==> config.mk <==
export PLATFORM = ihp-sg13g2
export DESIGN_NAME = vga_timing_gen_flat
export DESIGN_NICKNAME = d
export VERILOG_FILES = /design/src/rtl/vga_pkg.sv /design/src/rtl/vga_timing_gen_if.sv /design/src/rtl/vga_timing_gen_color_expand.sv /design/src/rtl/vga_timing_gen.sv /design/src/flat_wrapper.sv
export SDC_FILE = /design/constraint.sdc
export NUM_CORES = 1
export LEC_CHECK = 0
export BUFFER_PORTS_ARGS = -buffer_cell sg13g2_buf_4
export CORE_MARGIN = 20
export CORE_UTILIZATION = 58
export CTS_CLUSTER_DIAMETER = 60
export DETAILED_ROUTE_END_ITERATION = 16
export PLACE_DENSITY = 0.92
export SKIP_CTS_REPAIR_TIMING = 1
export SYNTH_ARGS = -nofsm -noshare
export SYNTH_HDL_FRONTEND = slang
export SYNTH_HIERARCHICAL = 1
export SYNTH_SLANG_ARGS = --single-unit
==> constraint.sdc <==
create_clock -name clk -period 2.9 [get_ports clk]
set_input_delay 0.87 -clock clk [delete_from_list [all_inputs] [get_ports clk]]
set_output_delay 0.87 -clock clk [all_outputs]
set_load 0.05 [all_outputs]
==> src/rtl/vga_pkg.sv <==
// Shared VGA timing defaults, bar colours and the RRRGGGBB -> 4:4:4 expansion.
package vga_pkg;

  localparam int H_ACTIVE_DEFAULT = 640;
  localparam int H_FP_DEFAULT     = 16;
  localparam int H_SYNC_DEFAULT   = 96;
  localparam int H_BP_DEFAULT     = 48;
  localparam int V_ACTIVE_DEFAULT = 480;
  localparam int V_FP_DEFAULT     = 10;
  localparam int V_SYNC_DEFAULT   = 2;
  localparam int V_BP_DEFAULT     = 33;
  localparam int CLK_DIV_DEFAULT  = 2;

  localparam int H_TOTAL = H_ACTIVE_DEFAULT + H_FP_DEFAULT + H_SYNC_DEFAULT + H_BP_DEFAULT;
  localparam int V_TOTAL = V_ACTIVE_DEFAULT + V_FP_DEFAULT + V_SYNC_DEFAULT + V_BP_DEFAULT;

  localparam logic [7:0] BAR_COLORS [0:7] = '{
    8'hFF, 8'hFC, 8'h1F, 8'h1C, 8'hE3, 8'hE0, 8'h03, 8'h00
  };

  typedef struct packed {
    logic [3:0] r;
    logic [3:0] g;
    logic [3:0] b;
  } rgb444_t;

  // Replicate the top bits so full-scale 3-bit/2-bit values map to 4'hF.
  function automatic rgb444_t expand_332(input logic [7:0] c);
    rgb444_t o;
    o.r = {c[7:5], c[7]};
    o.g = {c[4:2], c[4]};
    o.b = {c[1:0], c[1:0]};
    return o;
  endfunction

endpackage

==> src/rtl/vga_timing_gen_if.sv <==
// Pixel-pipeline and VGA pin bundle between the timing generator and its neighbours.
interface vga_timing_if;
  logic       pixel_tick;
  logic [9:0] pixel_x;
  logic [9:0] pixel_y;
  logic       display_enable;
  logic       line_start;
  logic       frame_start;
  logic [7:0] pixel_color_in_332;
  logic       test_pattern_en;
  logic [3:0] vga_r;
  logic [3:0] vga_g;
  logic [3:0] vga_b;
  logic       vga_hsync;
  logic       vga_vsync;

  modport master (
    output pixel_tick, pixel_x, pixel_y, display_enable, line_start, frame_start,
    output vga_r, vga_g, vga_b, vga_hsync, vga_vsync,
    input  pixel_color_in_332, test_pattern_en
  );

  modport slave (
    input  pixel_tick, pixel_x, pixel_y, display_enable, line_start, frame_start,
    input  vga_r, vga_g, vga_b, vga_hsync, vga_vsync,
    output pixel_color_in_332, test_pattern_en
  );
endinterface

==> src/rtl/vga_timing_gen_color_expand.sv <==
// Combinational 332 -> 444 expansion with optional colour-bar substitution.
// Bars are built only when VGA_TEST_PATTERN_EN is defined.
import vga_pkg::*;

module vga_color_expand (
  input  logic [9:0] pixel_x,
  input  logic [7:0] color_in,
  input  logic       test_pattern_en,
  output rgb444_t    color_out
);

  logic [7:0] color_sel;

`ifdef VGA_TEST_PATTERN_EN
  logic [2:0] bar_idx;

  // 80-pixel-wide bars from a comparator chain rather than a divider.
  always_comb begin
    bar_idx = 3'd7;
    if      (pixel_x < 10'd80)  bar_idx = 3'd0;
    else if (pixel_x < 10'd160) bar_idx = 3'd1;
    else if (pixel_x < 10'd240) bar_idx = 3'd2;
    else if (pixel_x < 10'd320) bar_idx = 3'd3;
    else if (pixel_x < 10'd400) bar_idx = 3'd4;
    else if (pixel_x < 10'd480) bar_idx = 3'd5;
    else if (pixel_x < 10'd560) bar_idx = 3'd6;
  end

  assign color_sel = test_pattern_en ? BAR_COLORS[bar_idx] : color_in;
`else
  logic unused_pattern_inputs;
  assign unused_pattern_inputs = &{1'b0, test_pattern_en, pixel_x};
  assign color_sel = color_in;
`endif

  assign color_out = expand_332(color_sel);

endmodule

==> src/rtl/vga_timing_gen.sv <==
// 640x480@60 VGA raster generator: pixel divider, h/v counters and one-pixel output stage.
// Optional colour bars selected at build time with VGA_TEST_PATTERN_EN.
import vga_pkg::*;

module vga_timing_gen #(
  parameter int H_ACTIVE = H_ACTIVE_DEFAULT,
  parameter int H_FP     = H_FP_DEFAULT,
  parameter int H_SYNC   = H_SYNC_DEFAULT,
  parameter int H_BP     = H_BP_DEFAULT,
  parameter int V_ACTIVE = V_ACTIVE_DEFAULT,
  parameter int V_FP     = V_FP_DEFAULT,
  parameter int V_SYNC   = V_SYNC_DEFAULT,
  parameter int V_BP     = V_BP_DEFAULT,
  parameter int CLK_DIV  = CLK_DIV_DEFAULT
) (
  input  logic         clk,
  input  logic         rst,
  vga_timing_if.master bus
);

  localparam int H_TOT = H_ACTIVE + H_FP + H_SYNC + H_BP;
  localparam int V_TOT = V_ACTIVE + V_FP + V_SYNC + V_BP;
  localparam int DIV_W = (CLK_DIV > 1) ? $clog2(CLK_DIV) : 1;

  localparam logic [DIV_W-1:0] DIV_LAST = DIV_W'(CLK_DIV - 1);
  localparam logic [9:0] H_LAST   = 10'(H_TOT - 1);
  localparam logic [9:0] V_LAST   = 10'(V_TOT - 1);
  localparam logic [9:0] H_VIS    = 10'(H_ACTIVE);
  localparam logic [9:0] V_VIS    = 10'(V_ACTIVE);
  localparam logic [9:0] HS_FIRST = 10'(H_ACTIVE + H_FP);
  localparam logic [9:0] HS_LAST  = 10'(H_ACTIVE + H_FP + H_SYNC - 1);
  localparam logic [9:0] VS_FIRST = 10'(V_ACTIVE + V_FP);
  localparam logic [9:0] VS_LAST  = 10'(V_ACTIVE + V_FP + V_SYNC - 1);

  logic [DIV_W-1:0] div_cnt;
  logic [9:0]       h_count;
  logic [9:0]       v_count;
  logic             pixel_tick;
  logic             display_enable;
  rgb444_t          rgb_next;
  rgb444_t          rgb_q;
  logic             hsync_q;
  logic             vsync_q;

  assign pixel_tick     = (div_cnt == DIV_LAST);
  assign display_enable = (h_count < H_VIS) && (v_count < V_VIS);

  always_ff @(posedge clk) begin
    if (rst) begin
      div_cnt <= '0;
    end else if (pixel_tick) begin
      div_cnt <= '0;
    end else begin
      div_cnt <= div_cnt + 1'b1;
    end
  end

  // Reset parks the raster on the final blanking pixel so the first tick lands on (0,0).
  always_ff @(posedge clk) begin
    if (rst) begin
      h_count <= H_LAST;
      v_count <= V_LAST;
    end else if (pixel_tick) begin
      if (h_count == H_LAST) begin
        h_count <= '0;
        v_count <= (v_count == V_LAST) ? 10'd0 : v_count + 10'd1;
      end else begin
        h_count <= h_count + 10'd1;
      end
    end
  end

  vga_color_expand u_color_expand (
    .pixel_x         (h_count),
    .color_in        (bus.pixel_color_in_332),
    .test_pattern_en (bus.test_pattern_en),
    .color_out       (rgb_next)
  );

  // Sync shares the colour's one-pixel delay so pins stay aligned.
  always_ff @(posedge clk) begin
    if (rst) begin
      rgb_q   <= '0;
      hsync_q <= 1'b1;
      vsync_q <= 1'b1;
    end else if (pixel_tick) begin
      hsync_q <= !((h_count >= HS_FIRST) && (h_count <= HS_LAST));
      vsync_q <= !((v_count >= VS_FIRST) && (v_count <= VS_LAST));
      rgb_q   <= display_enable ? rgb_next : '0;
    end
  end

  assign bus.pixel_tick     = pixel_tick;
  assign bus.pixel_x        = h_count;
  assign bus.pixel_y        = v_count;
  assign bus.display_enable = display_enable;
  assign bus.line_start     = pixel_tick && (h_count == 10'd0);
  assign bus.frame_start    = pixel_tick && (h_count == 10'd0) && (v_count == 10'd0);
  assign bus.vga_r          = rgb_q.r;
  assign bus.vga_g          = rgb_q.g;
  assign bus.vga_b          = rgb_q.b;
  assign bus.vga_hsync      = hsync_q;
  assign bus.vga_vsync      = vsync_q;

endmodule
==> src/flat_wrapper.sv <==
// flat-port wrapper written by rule: the top's interface ports become plain ports
module vga_timing_gen_flat 
#(
  parameter int H_ACTIVE = H_ACTIVE_DEFAULT,
  parameter int H_FP     = H_FP_DEFAULT,
  parameter int H_SYNC   = H_SYNC_DEFAULT,
  parameter int H_BP     = H_BP_DEFAULT,
  parameter int V_ACTIVE = V_ACTIVE_DEFAULT,
  parameter int V_FP     = V_FP_DEFAULT,
  parameter int V_SYNC   = V_SYNC_DEFAULT,
  parameter int V_BP     = V_BP_DEFAULT,
  parameter int CLK_DIV  = CLK_DIV_DEFAULT
)
  (clk, rst, bus_pixel_tick, bus_pixel_x, bus_pixel_y, bus_display_enable, bus_line_start, bus_frame_start, bus_vga_r, bus_vga_g, bus_vga_b, bus_vga_hsync, bus_vga_vsync, bus_pixel_color_in_332, bus_test_pattern_en);
  vga_timing_if bus_i ();
  input  logic clk;
  input  logic rst;
  output wire logic [$bits(bus_i.pixel_tick)-1:0] bus_pixel_tick;
  output wire logic [$bits(bus_i.pixel_x)-1:0] bus_pixel_x;
  output wire logic [$bits(bus_i.pixel_y)-1:0] bus_pixel_y;
  output wire logic [$bits(bus_i.display_enable)-1:0] bus_display_enable;
  output wire logic [$bits(bus_i.line_start)-1:0] bus_line_start;
  output wire logic [$bits(bus_i.frame_start)-1:0] bus_frame_start;
  output wire logic [$bits(bus_i.vga_r)-1:0] bus_vga_r;
  output wire logic [$bits(bus_i.vga_g)-1:0] bus_vga_g;
  output wire logic [$bits(bus_i.vga_b)-1:0] bus_vga_b;
  output wire logic [$bits(bus_i.vga_hsync)-1:0] bus_vga_hsync;
  output wire logic [$bits(bus_i.vga_vsync)-1:0] bus_vga_vsync;
  input wire logic [$bits(bus_i.pixel_color_in_332)-1:0] bus_pixel_color_in_332;
  input wire logic [$bits(bus_i.test_pattern_en)-1:0] bus_test_pattern_en;
  assign bus_pixel_tick = bus_i.pixel_tick;
  assign bus_pixel_x = bus_i.pixel_x;
  assign bus_pixel_y = bus_i.pixel_y;
  assign bus_display_enable = bus_i.display_enable;
  assign bus_line_start = bus_i.line_start;
  assign bus_frame_start = bus_i.frame_start;
  assign bus_vga_r = bus_i.vga_r;
  assign bus_vga_g = bus_i.vga_g;
  assign bus_vga_b = bus_i.vga_b;
  assign bus_vga_hsync = bus_i.vga_hsync;
  assign bus_vga_vsync = bus_i.vga_vsync;
  assign bus_i.pixel_color_in_332 = bus_pixel_color_in_332;
  assign bus_i.test_pattern_en = bus_test_pattern_en;
  vga_timing_gen #(.H_ACTIVE(H_ACTIVE), .H_FP(H_FP), .H_SYNC(H_SYNC), .H_BP(H_BP), .V_ACTIVE(V_ACTIVE), .V_FP(V_FP), .V_SYNC(V_SYNC), .V_BP(V_BP), .CLK_DIV(CLK_DIV)) u_core (.clk(clk), .rst(rst), .bus(bus_i));
endmodule
==> results.yml, run 1 <==
sta:
  timing.final.crit_share_pct: 74.9
  drv_slew: 0
  finalHoldViolCount: 0
  clock-skew-final_ns: 0.00482
  setup_violations: 0
  rsz0062_at_grt: "no"
  setup_ws_ns: 0.727
  tightest_slew_ns: 0.453
  tns_ns: 0
  slew_headroom_pct: 82.0
  drv_fanout: 0
  max_freq_ghz: 0.460
  period_minus_slack_ns: 2.17
power:
  p_sw_w: 0.000225
  sequentialPowerShare_pct: 64.4
  power.share.combinational_pct: 13.2
  power_leakage_nw: 98.6
  p_int_w: 0.000829
  clockPowerShare_pct: 22.4
  peakVddDrop_mv: 2.86
  cellPowerDensity_mw_per_mm2: 249
  switching_share_pct: 21.3
  total_power_w: 0.00105
run:
  drv_cap: 0
critical_path:
  startpoint_type: "register"
  r2r-start: "u_core/bus.pixel_x[0]"
  critPathLaunch: "u_core/bus.pixel_x[7]"
  required_ns: 2.03
  worstSetupEndpointType: "output pin"
  crit_arrival_ns: 1.30
  criticalPathCategory: "register to output pin"
  worst-path-max-fanout: 8
routing:
  vias_per_cell: 5.61
  totalWireLength_um: 6270
  routedWlPerCell_um: 22.1
  drt_iter0_markers: 84
  dr_total_vias: 1593
  drt-pass1-iter-count: 4
  drc: 0
  ant_nets: 0
global_routing:
  grt_pass1_vias: 1580
  grt_pass1_wl_um: 10100
  grt_max_degree: 9
  grt_remaining_overflow: 0
  antenna_found_initial: 0
  track_usage_pct: 7.25
floorplanning:
  die_area_mm2: 0.0132
  ios: 49
  start_util_pct: 60.6
  core_area_mm2: 0.00534
  die_y_um: 115
  n_tap_cell: 0
  fp.dieW_um: 115
  rows: 19
final_layout:
  nNetsFinal: 292
  drive_above_1_share_pct: 20.1
  syn_to_final_growth_pct: 30.6
  nFillCells: 218
  diodes: 0
clock_network:
  clockRootBuffer: "buf_4"
  cts_inserted_buffers: 9
  clkLatencyLatePin_ns: 0.23
  h-tree-depth: 3
  cts.path.max_buffers: 2
  cts_tree: "done"
  cts_sinks: 35
  clk_pin_slew_ns: 0.04
synthesis:
  synthSimpleGateAreaFrac_pct: 22.5
  yosys_register_bits: 35
  ys_warn_count: 5
  yosysTopAreaCellShare_pct: 52.9
  netlist_instances: 200
  synth_compound_area_share_pct: 12.3
  syn_avg_cell_area_um2: 16.2
  seq_area_frac_synth_pct: 52.9
  synthMostInstantiatedCell: "dfrbpq_1"
  muxShareOfSynthArea_pct: 1.68
  synth_top_area_cell: "dfrbpq_1"
  synthXorXnorAreaFrac_pct: 1.79
  synth_area_mm2: 0.00324
  synth_commonest_cells: "35 x dfrbpq_1, 23 x inv_1, 16 x buf_1"
  synth_comb_area_leader: "simple AND/OR/NAND/NOR gates"
  synthTopCellsByArea: "dfrbpq_1 53%, a22oi_1 4.0%, inv_1 3.9%, o21ai_1 3.6%, buf_1 3.6%"
  ys.flop_type: "dfrbpq_1"
  synth_cell_types: 29
run_status:
  status: "finished clean"
placed_design:
  gp_congestion: 0.512
  pre_cts_slack_ns: 0.959
  io_buffer_count: 47
  hpwlAfterDp_um: 4990
hold_path:
  min_path_type: "register to register"
  hp-start: "u_core/bus.vga_hsync"
## worst paths after layout
path                                              end  slack, ns  cells past startpoint
worst max-delay path                  bus_frame_start       0.73                      5
worst min-delay path             u_core/bus.vga_hsync       0.30                      2
worst max register to register  u_core/bus.pixel_y[6]       1.24                      5
worst min register to register   u_core/bus.vga_hsync       0.30                      2
## routing by layer
metal,vias to the layer above,global-route usage [%],routed length [um]
Metal5,-,0,0
Metal4,0,0,194
Metal3,47,10.4,2610
Metal2,706,19.8,3460
Metal1,840,-,-
## through the flow
stage	instance area (um2)	util, %	cells	hold WS, ns
after detailed placement	4070	76.2	270	0.298
final	4230	79.2	284	0.304
after floorplan	3490	-	234	0.417
after global routing	4230	79.2	284	0.332
after global placement	4070	76.2	270	0.284
after CTS	4230	79.2	284	0.308
## critical path: stages (launching register included)
cell      delay, ns
dfrbpq_1       0.25
nor4_1         0.14
nand2_1        0.09
nor4_1         0.25
and4_1         0.22
buf_4          0.13
## sequential cells by signal, indices dropped and copies added (netlist names)
name                   flops
u_core/bus.pixel_x        10
u_core/bus.pixel_y        10
u_core/bus.vga_b           4
u_core/bus.vga_g           4
u_core/bus.vga_r           4
u_core/bus.pixel_tick      1
u_core/bus.vga_hsync       1
u_core/bus.vga_vsync       1
## power groups by stage
stage / Clock [W] / Combinational, W / Sequential, W
2_1_floorplan: 0 / 0.0000637 / 0.000715
3_5_place_dp: 0 / 0.000139 / 0.000686
5_1_grt: 0.000264 / 0.000152 / 0.000680
4_1_cts: 0.000239 / 0.000139 / 0.000678
6_report: 0.000236 / 0.000140 / 0.000678
3_3_place_gp: 0 / 0.000136 / 0.000686
## layout make-up
cell class                 count  area [um2]  share of cell area [%]
clock buffer                   9         131                    3.09
sequential                    35        1710                    40.5
timing repair buffer          55         740                    17.5
inverter                      23         125                    2.96
tie                           35         254                    6.01
multi-input combinational    122        1240                    29.3
clock inverter                 5        27.2                   0.644
## cells in the final DEF (no fill, tap or decap)
cell / synthesis / final
xnor2_1: 2 / 2
nand3b_1: 2 / 2
nor3_1: 5 / 5
a21oi_1: 12 / 12
a221oi_1: 1 / 1
and2_1: 4 / 4
o21ai_1: 13 / 13
nor4_2: 1 / 1
xor2_1: 2 / 2
or4_1: 1 / 1
dfrbpq_1: 35 / 35
or3_1: 3 / 3
nand4_1: 6 / 6
nand3_1: 6 / 6
a21o_1: 2 / 2
nor2_1: 14 / 14
a22oi_1: 12 / 12
nor4_1: 7 / 7
nor2b_1: 4 / 4
mux2_1: 3 / 3
tiehi: 1 / 35
nand2_1: 12 / 12
inv_1: 23 / 28
or2_1: 3 / 3
buf_4: 2 / 56
and4_1: 5 / 5
buf_1: 16 / 8
and3_1: 2 / 2
## cell families (layout without fill, tap and decap cells)
kind of cell              Yosys count  count (layout)
xor gates and xnor gates            4               4
DFF                                35              35
muxes                               3               3
AOI/OAI and AO/OA                  40              40
other                               1              35
and+or+nand+nor                    75              75
buffers and inverters              42              92
Note: power is estimated with default switching activity, not from simulation.
==> run 2, diff against run 1 <==
--- a/config.mk
+++ b/config.mk
@@ -7,10 +7,10 @@
 export LEC_CHECK = 0
 export BUFFER_PORTS_ARGS = -buffer_cell sg13g2_buf_4
 export CORE_MARGIN = 20
-export CORE_UTILIZATION = 58
+export CORE_UTILIZATION = 54
 export CTS_CLUSTER_DIAMETER = 60
 export DETAILED_ROUTE_END_ITERATION = 16
-export PLACE_DENSITY = 0.92
+export PLACE_DENSITY = 0.86
 export SKIP_CTS_REPAIR_TIMING = 1
 export SYNTH_ARGS = -nofsm -noshare
 export SYNTH_HDL_FRONTEND = slang
==> constraint.sdc (replaced) <==
create_clock -name clk -period 2.1 [get_ports clk]
set_input_delay 0.63 -clock clk [delete_from_list [all_inputs] [get_ports clk]]
set_output_delay 0.63 -clock clk [all_outputs]
set_load 0.05 [all_outputs]
==> run 2 against run 1 <==
- global-route usage down 0.51 points
- power increased by 38%
- combinational power rose by 40%
- critical path depth unchanged
- largest power group unchanged
- clock skew about the same
- clock power rose by 36%
- cell area grew 0.77%
- non-clock buffer count grew 3
- register-to-register slack got worse by 0.58 ns
- highest routed layer unchanged
- sequential cell count unchanged
- count of clock-buffer cells in the layout unchanged
==> results.yml, run 2 (synthesis gave the netlist of run 1 again) <==
routing:
  totalWireLength_um: 6310
  wl_metal2_um: 3510
  drc: 0
  wl_metal4_um: 73
  drt-pass1-iter-count: 4
  wl_metal3_um: 2730
  routedWlPerCell_um: 22.0
  vias_per_cell: 5.30
  drt_iter0_markers: 104
  ant_nets: 0
  dr_total_vias: 1520
sta:
  drv_slew: 0
  tightest_slew_ns: 0.250
  setup_ws_ns: 0.254
  tns_ns: 0
  rsz0062_at_grt: "no"
  slew_headroom_pct: 90.0
  setup_violations: 0
  timing.final.crit_share_pct: 87.9
  max_freq_ghz: 0.542
  period_minus_slack_ns: 1.85
  drv_fanout: 0
  finalHoldViolCount: 0
  clock-skew-final_ns: 0.00508
clock_network:
  cts_tree: "done"
  clockRootBuffer: "buf_4"
  cts_inserted_buffers: 9
  cts_sinks: 35
  clk_pin_slew_ns: 0.04
  clkLatencyLatePin_ns: 0.22
  h-tree-depth: 3
  cts.path.max_buffers: 2
final_layout:
  mostFrequentLayoutCell: "buf_4"
  regArea_mm2: 0.00171
  diodes: 0
  multi_input_area_mm2: 0.00125
  drive_above_1_share_pct: 20.2
  syn_to_final_growth_pct: 31.6
  postLayoutCoreUtil_pct: 76.8
  nNetsFinal: 295
  final_cell_mix: "56 x buf_4, 35 x dfrbpq_1, 35 x tiehi, 28 x inv_1, 14 x nor2_1"
  nFillCells: 256
power:
  peakVddDrop_mv: 3.20
  cellPowerDensity_mw_per_mm2: 342
  power_leakage_nw: 106
floorplanning:
  rows: 19
  n_tap_cell: 0
  ios: 49
  start_util_pct: 58.4
  fp.dieW_um: 117
  die_area_mm2: 0.0138
  die_y_um: 117
  core_area_mm2: 0.00555
critical_path:
  cp.depth: 5
  reg2reg_depth: 5
  startpoint_type: "register"
  criticalPathCategory: "register to output pin"
  path_buf_inv: 1
  crit_chain: "nor3_1, nand2_1, nor4_2, and4_1, buf_4"
  critPathMaxStageDelay_ns: 0.25
  crit_family: "simple AND/OR/NAND/NOR gates"
  required_ns: 1.47
  worst-path-max-fanout: 8
  crit_arrival_ns: 1.22
  worstSetupEndpointType: "output pin"
  crit_slowest_cell: "dfrbpq_1"
hold_path:
  hold_depth: 2
  min_path_type: "register to register"
run_status:
  status: "finished clean"
global_routing:
  grt_max_degree: 9
  grt_pass1_vias: 1569
  track_usage_pct: 6.74
  grt_remaining_overflow: 0
  grt_pass1_wl_um: 10100
  antenna_found_initial: 0
placed_design:
  io_buffer_count: 47
  pre_cts_slack_ns: 0.478
  gp_congestion: 0.518
  hpwlAfterDp_um: 5020
run:
  drv_cap: 0
run 2: changes by cell type in the layout (fill, tap and decap cells not counted):
cell    delta
buf_1      +3
nor4_1     -1
nor4_2     +1
run 2: worst paths after layout:
check,slack (ns),end,start
min,0.32,u_core/bus.vga_r[1],u_core/bus.vga_r[1]
max reg2reg,0.66,u_core/bus.pixel_y[6],u_core/bus.pixel_x[0]
max,0.25,bus_frame_start,u_core/bus.pixel_x[6]
min reg2reg,0.32,u_core/bus.vga_r[1],u_core/bus.vga_r[1]
run 2: power breakdown:
part	internal (W)	switching, W	total, W
Clock	0.000164	0.000158	0.000322
Combinational	0.0000711	0.000125	0.000196
Sequential	0.000912	0.0000262	0.000938
run 2: area by class of cell:
type                    instances  share of cell area (%)
clock inverters                 5                   0.639
tie cells                      35                    5.96
repair buffers                 58                    17.9
flip-flops and latches         35                    40.2
multi-input cells             122                    29.3
clock buffers                   9                    3.07
inverters                      23                    2.94
run 2: through the flow:
step | total power (W) | hold WS (ns) | instance area, um2 | instances
floorplan | 0.00108 | 0.417 | 3500 | 234
detailed placement | 0.00114 | 0.309 | 4100 | 273
global placement | 0.00114 | 0.283 | 4100 | 273
finish | 0.00146 | 0.322 | 4260 | 287
CTS | 0.00146 | 0.321 | 4260 | 287
global route | 0.00151 | 0.348 | 4260 | 287
run 2: layer usage:
metal	track usage, %	vias to the layer above	part of all wire (%)
Metal1	-	853	-
Metal2	17.8	648	56
Metal3	10.1	19	43
Metal4	0	0	1.2
Metal5	0	-	0
run 2: worst reg2reg max path, stage by stage, from the launching register on:
cell	delay (ns)
dfrbpq_1	0.25
nand4_1	0.26
or4_1	0.30
buf_1	0.17
nor3_1	0.16
mux2_1	0.19
==> run 3, diff against run 2 <==
--- a/config.mk
+++ b/config.mk
@@ -7,10 +7,10 @@
 export LEC_CHECK = 0
 export BUFFER_PORTS_ARGS = -buffer_cell sg13g2_buf_4
 export CORE_MARGIN = 20
-export CORE_UTILIZATION = 54
+export CORE_UTILIZATION = 30
 export CTS_CLUSTER_DIAMETER = 60
 export DETAILED_ROUTE_END_ITERATION = 16
-export PLACE_DENSITY = 0.86
+export PLACE_DENSITY = 0.55
 export SKIP_CTS_REPAIR_TIMING = 1
 export SYNTH_ARGS = -nofsm -noshare
 export SYNTH_HDL_FRONTEND = slang
==> run 3 against run 2 <==
- critical path depth stayed put
- core utilization shrank 35 points
- non-clock buffer count decreased by 1
- first-iteration DRC count shrank 29%
- sequential power hardly changed
- final cell count fell by 0.35%
- maximum frequency decreased by 2.7%
- cell area decreased by 0.17%
- routed wire length grew 4.1%
- die area grew 50%
- via count unchanged
- critical path type unchanged
==> results.yml, run 3 (synthesis gave the netlist of run 1 again) <==
placed_design:
  pre_cts_slack_ns: 0.415
  hpwlAfterDp_um: 5160
  io_buffer_count: 47
  gp_congestion: 0.516
  dpl_cell_area_mm2: 0.00410
final_layout:
  mostFrequentLayoutCell: "buf_4"
  multi_input_area_mm2: 0.00125
  diodes: 0
  nFillCells: 658
  final_cell_mix: "56 x buf_4, 35 x dfrbpq_1, 35 x tiehi, 28 x inv_1, 14 x nor2_1"
  fin_area_mm2: 0.00425
  postLayoutCoreUtil_pct: 41.8
  syn_to_final_growth_pct: 31.4
  regArea_mm2: 0.00171
  nNetsFinal: 294
  drive_above_1_share_pct: 20.3
critical_path:
  r2r-start: "u_core/bus.pixel_x[7]"
  required_ns: 1.47
  crit_arrival_ns: 1.27
  criticalPathCategory: "register to output pin"
  worstSetupEndpointType: "output pin"
  critPathLaunch: "u_core/bus.pixel_x[6]"
  worst-path-max-fanout: 8
  critPathMaxStageDelay_ns: 0.25
  crit_family: "simple AND/OR/NAND/NOR gates"
  startpoint_type: "register"
  path_buf_inv: 1
  crit_slowest_cell: "dfrbpq_1"
  crit_chain: "nor3_1, nand2_1, nor4_2, and4_1, buf_4"
clock_network:
  clockRootBuffer: "buf_4"
  cts_sinks: 35
  cts_tree: "done"
  h-tree-depth: 3
  cts_inserted_buffers: 9
  cts.path.max_buffers: 2
  clk_pin_slew_ns: 0.04
  clkLatencyLatePin_ns: 0.23
power:
  power_leakage_nw: 388
  cellPowerDensity_mw_per_mm2: 343
  peakVddDrop_mv: 1.79
run:
  drv_cap: 0
sta:
  clock-skew-final_ns: 0.00466
  slew_headroom_pct: 89.2
  timing.final.crit_share_pct: 90.4
  setup_ws_ns: 0.202
  period_minus_slack_ns: 1.90
  drv_slew: 0
  drv_fanout: 0
  finalHoldViolCount: 0
  setup_violations: 0
  max_freq_ghz: 0.527
  rsz0062_at_grt: "no"
  tightest_slew_ns: 0.271
  hold_slack_ns: 0.295
  tns_ns: 0
routing:
  drt-pass1-iter-count: 4
  drt_iter0_markers: 74
  drc: 0
  vias_per_cell: 5.31
  ant_nets: 0
  routedWlPerCell_um: 23.0
  dr_total_vias: 1520
  totalWireLength_um: 6570
floorplanning:
  n_tap_cell: 0
  core_area_mm2: 0.0102
  die_area_mm2: 0.0207
  ios: 49
  start_util_pct: 31.8
  die_y_um: 144
  fp.dieW_um: 144
  rows: 26
global_routing:
  grt_pass1_wl_um: 10100
  track_usage_pct: 4.66
  grt_pass1_vias: 1569
  grt_remaining_overflow: 0
  antenna_found_initial: 0
  grt_max_degree: 9
run_status:
  status: "finished clean"
hold_path:
  min_path_type: "register to register"
  hp-start: "u_core/bus.vga_hsync"
==> run 3: cell count changes in the layout (fill, tap and decap cells not counted) <==
cell	previous run	this run
buf_1	11	10
==> run 3: cell type report <==
| type | instances | area share, % |
|---|---|---|
| tie | 35 | 5.97 |
| timing repair buffer | 57 | 17.7 |
| inverter | 23 | 2.94 |
| clock buffer | 9 | 3.07 |
| clock inverter | 5 | 0.640 |
| multi-input combinational | 122 | 29.3 |
| sequential | 35 | 40.3 |
==> run 3: worst reg2reg max path: stages (launching register included) <==
cell and delay [ns]:
dfrbpq_1 0.19, buf_1 0.16, nand3b_1 0.24, or4_1 0.32
buf_1 0.15, or3_1 0.16, a21oi_1 0.07
==> run 3: where the power goes <==
group | switching, W | internal [W]
clock network | 0.000161 | 0.000164
logic | 0.000125 | 0.0000705
registers | 0.0000261 | 0.000912
total | 0.000312 | 0.00115
==> run 3: metal layers <==
metal   wire length (um)  up-vias  global-route usage (%)
Metal4               140        0                   0.160
Metal3              2790       30                    7.09
Metal1                 -      847                       -
Metal2              3640      643                    12.0
Metal5                 0        -                       0
==> run 3: path summary, 6_finish.rpt <==
check | end | slack (ns) | cells after the start
worst max-delay path | bus_frame_start | 0.20 | 5
worst max register to register | u_core/bus.pixel_y[8] | 0.70 | 6
worst min-delay path | u_core/bus.vga_hsync | 0.30 | 2
worst min register to register | u_core/bus.vga_hsync | 0.30 | 2
==> run 3: stage by stage <==
| stage | total power, W | std cells |
|---|---|---|
| 6_report | 0.00146 | 286 |
| 5_1_grt | 0.00152 | 286 |
| 4_1_cts | 0.00147 | 286 |
| 3_5_place_dp | 0.00114 | 272 |
| 3_3_place_gp | 0.00114 | 272 |
| 2_1_floorplan | 0.00108 | 234 |
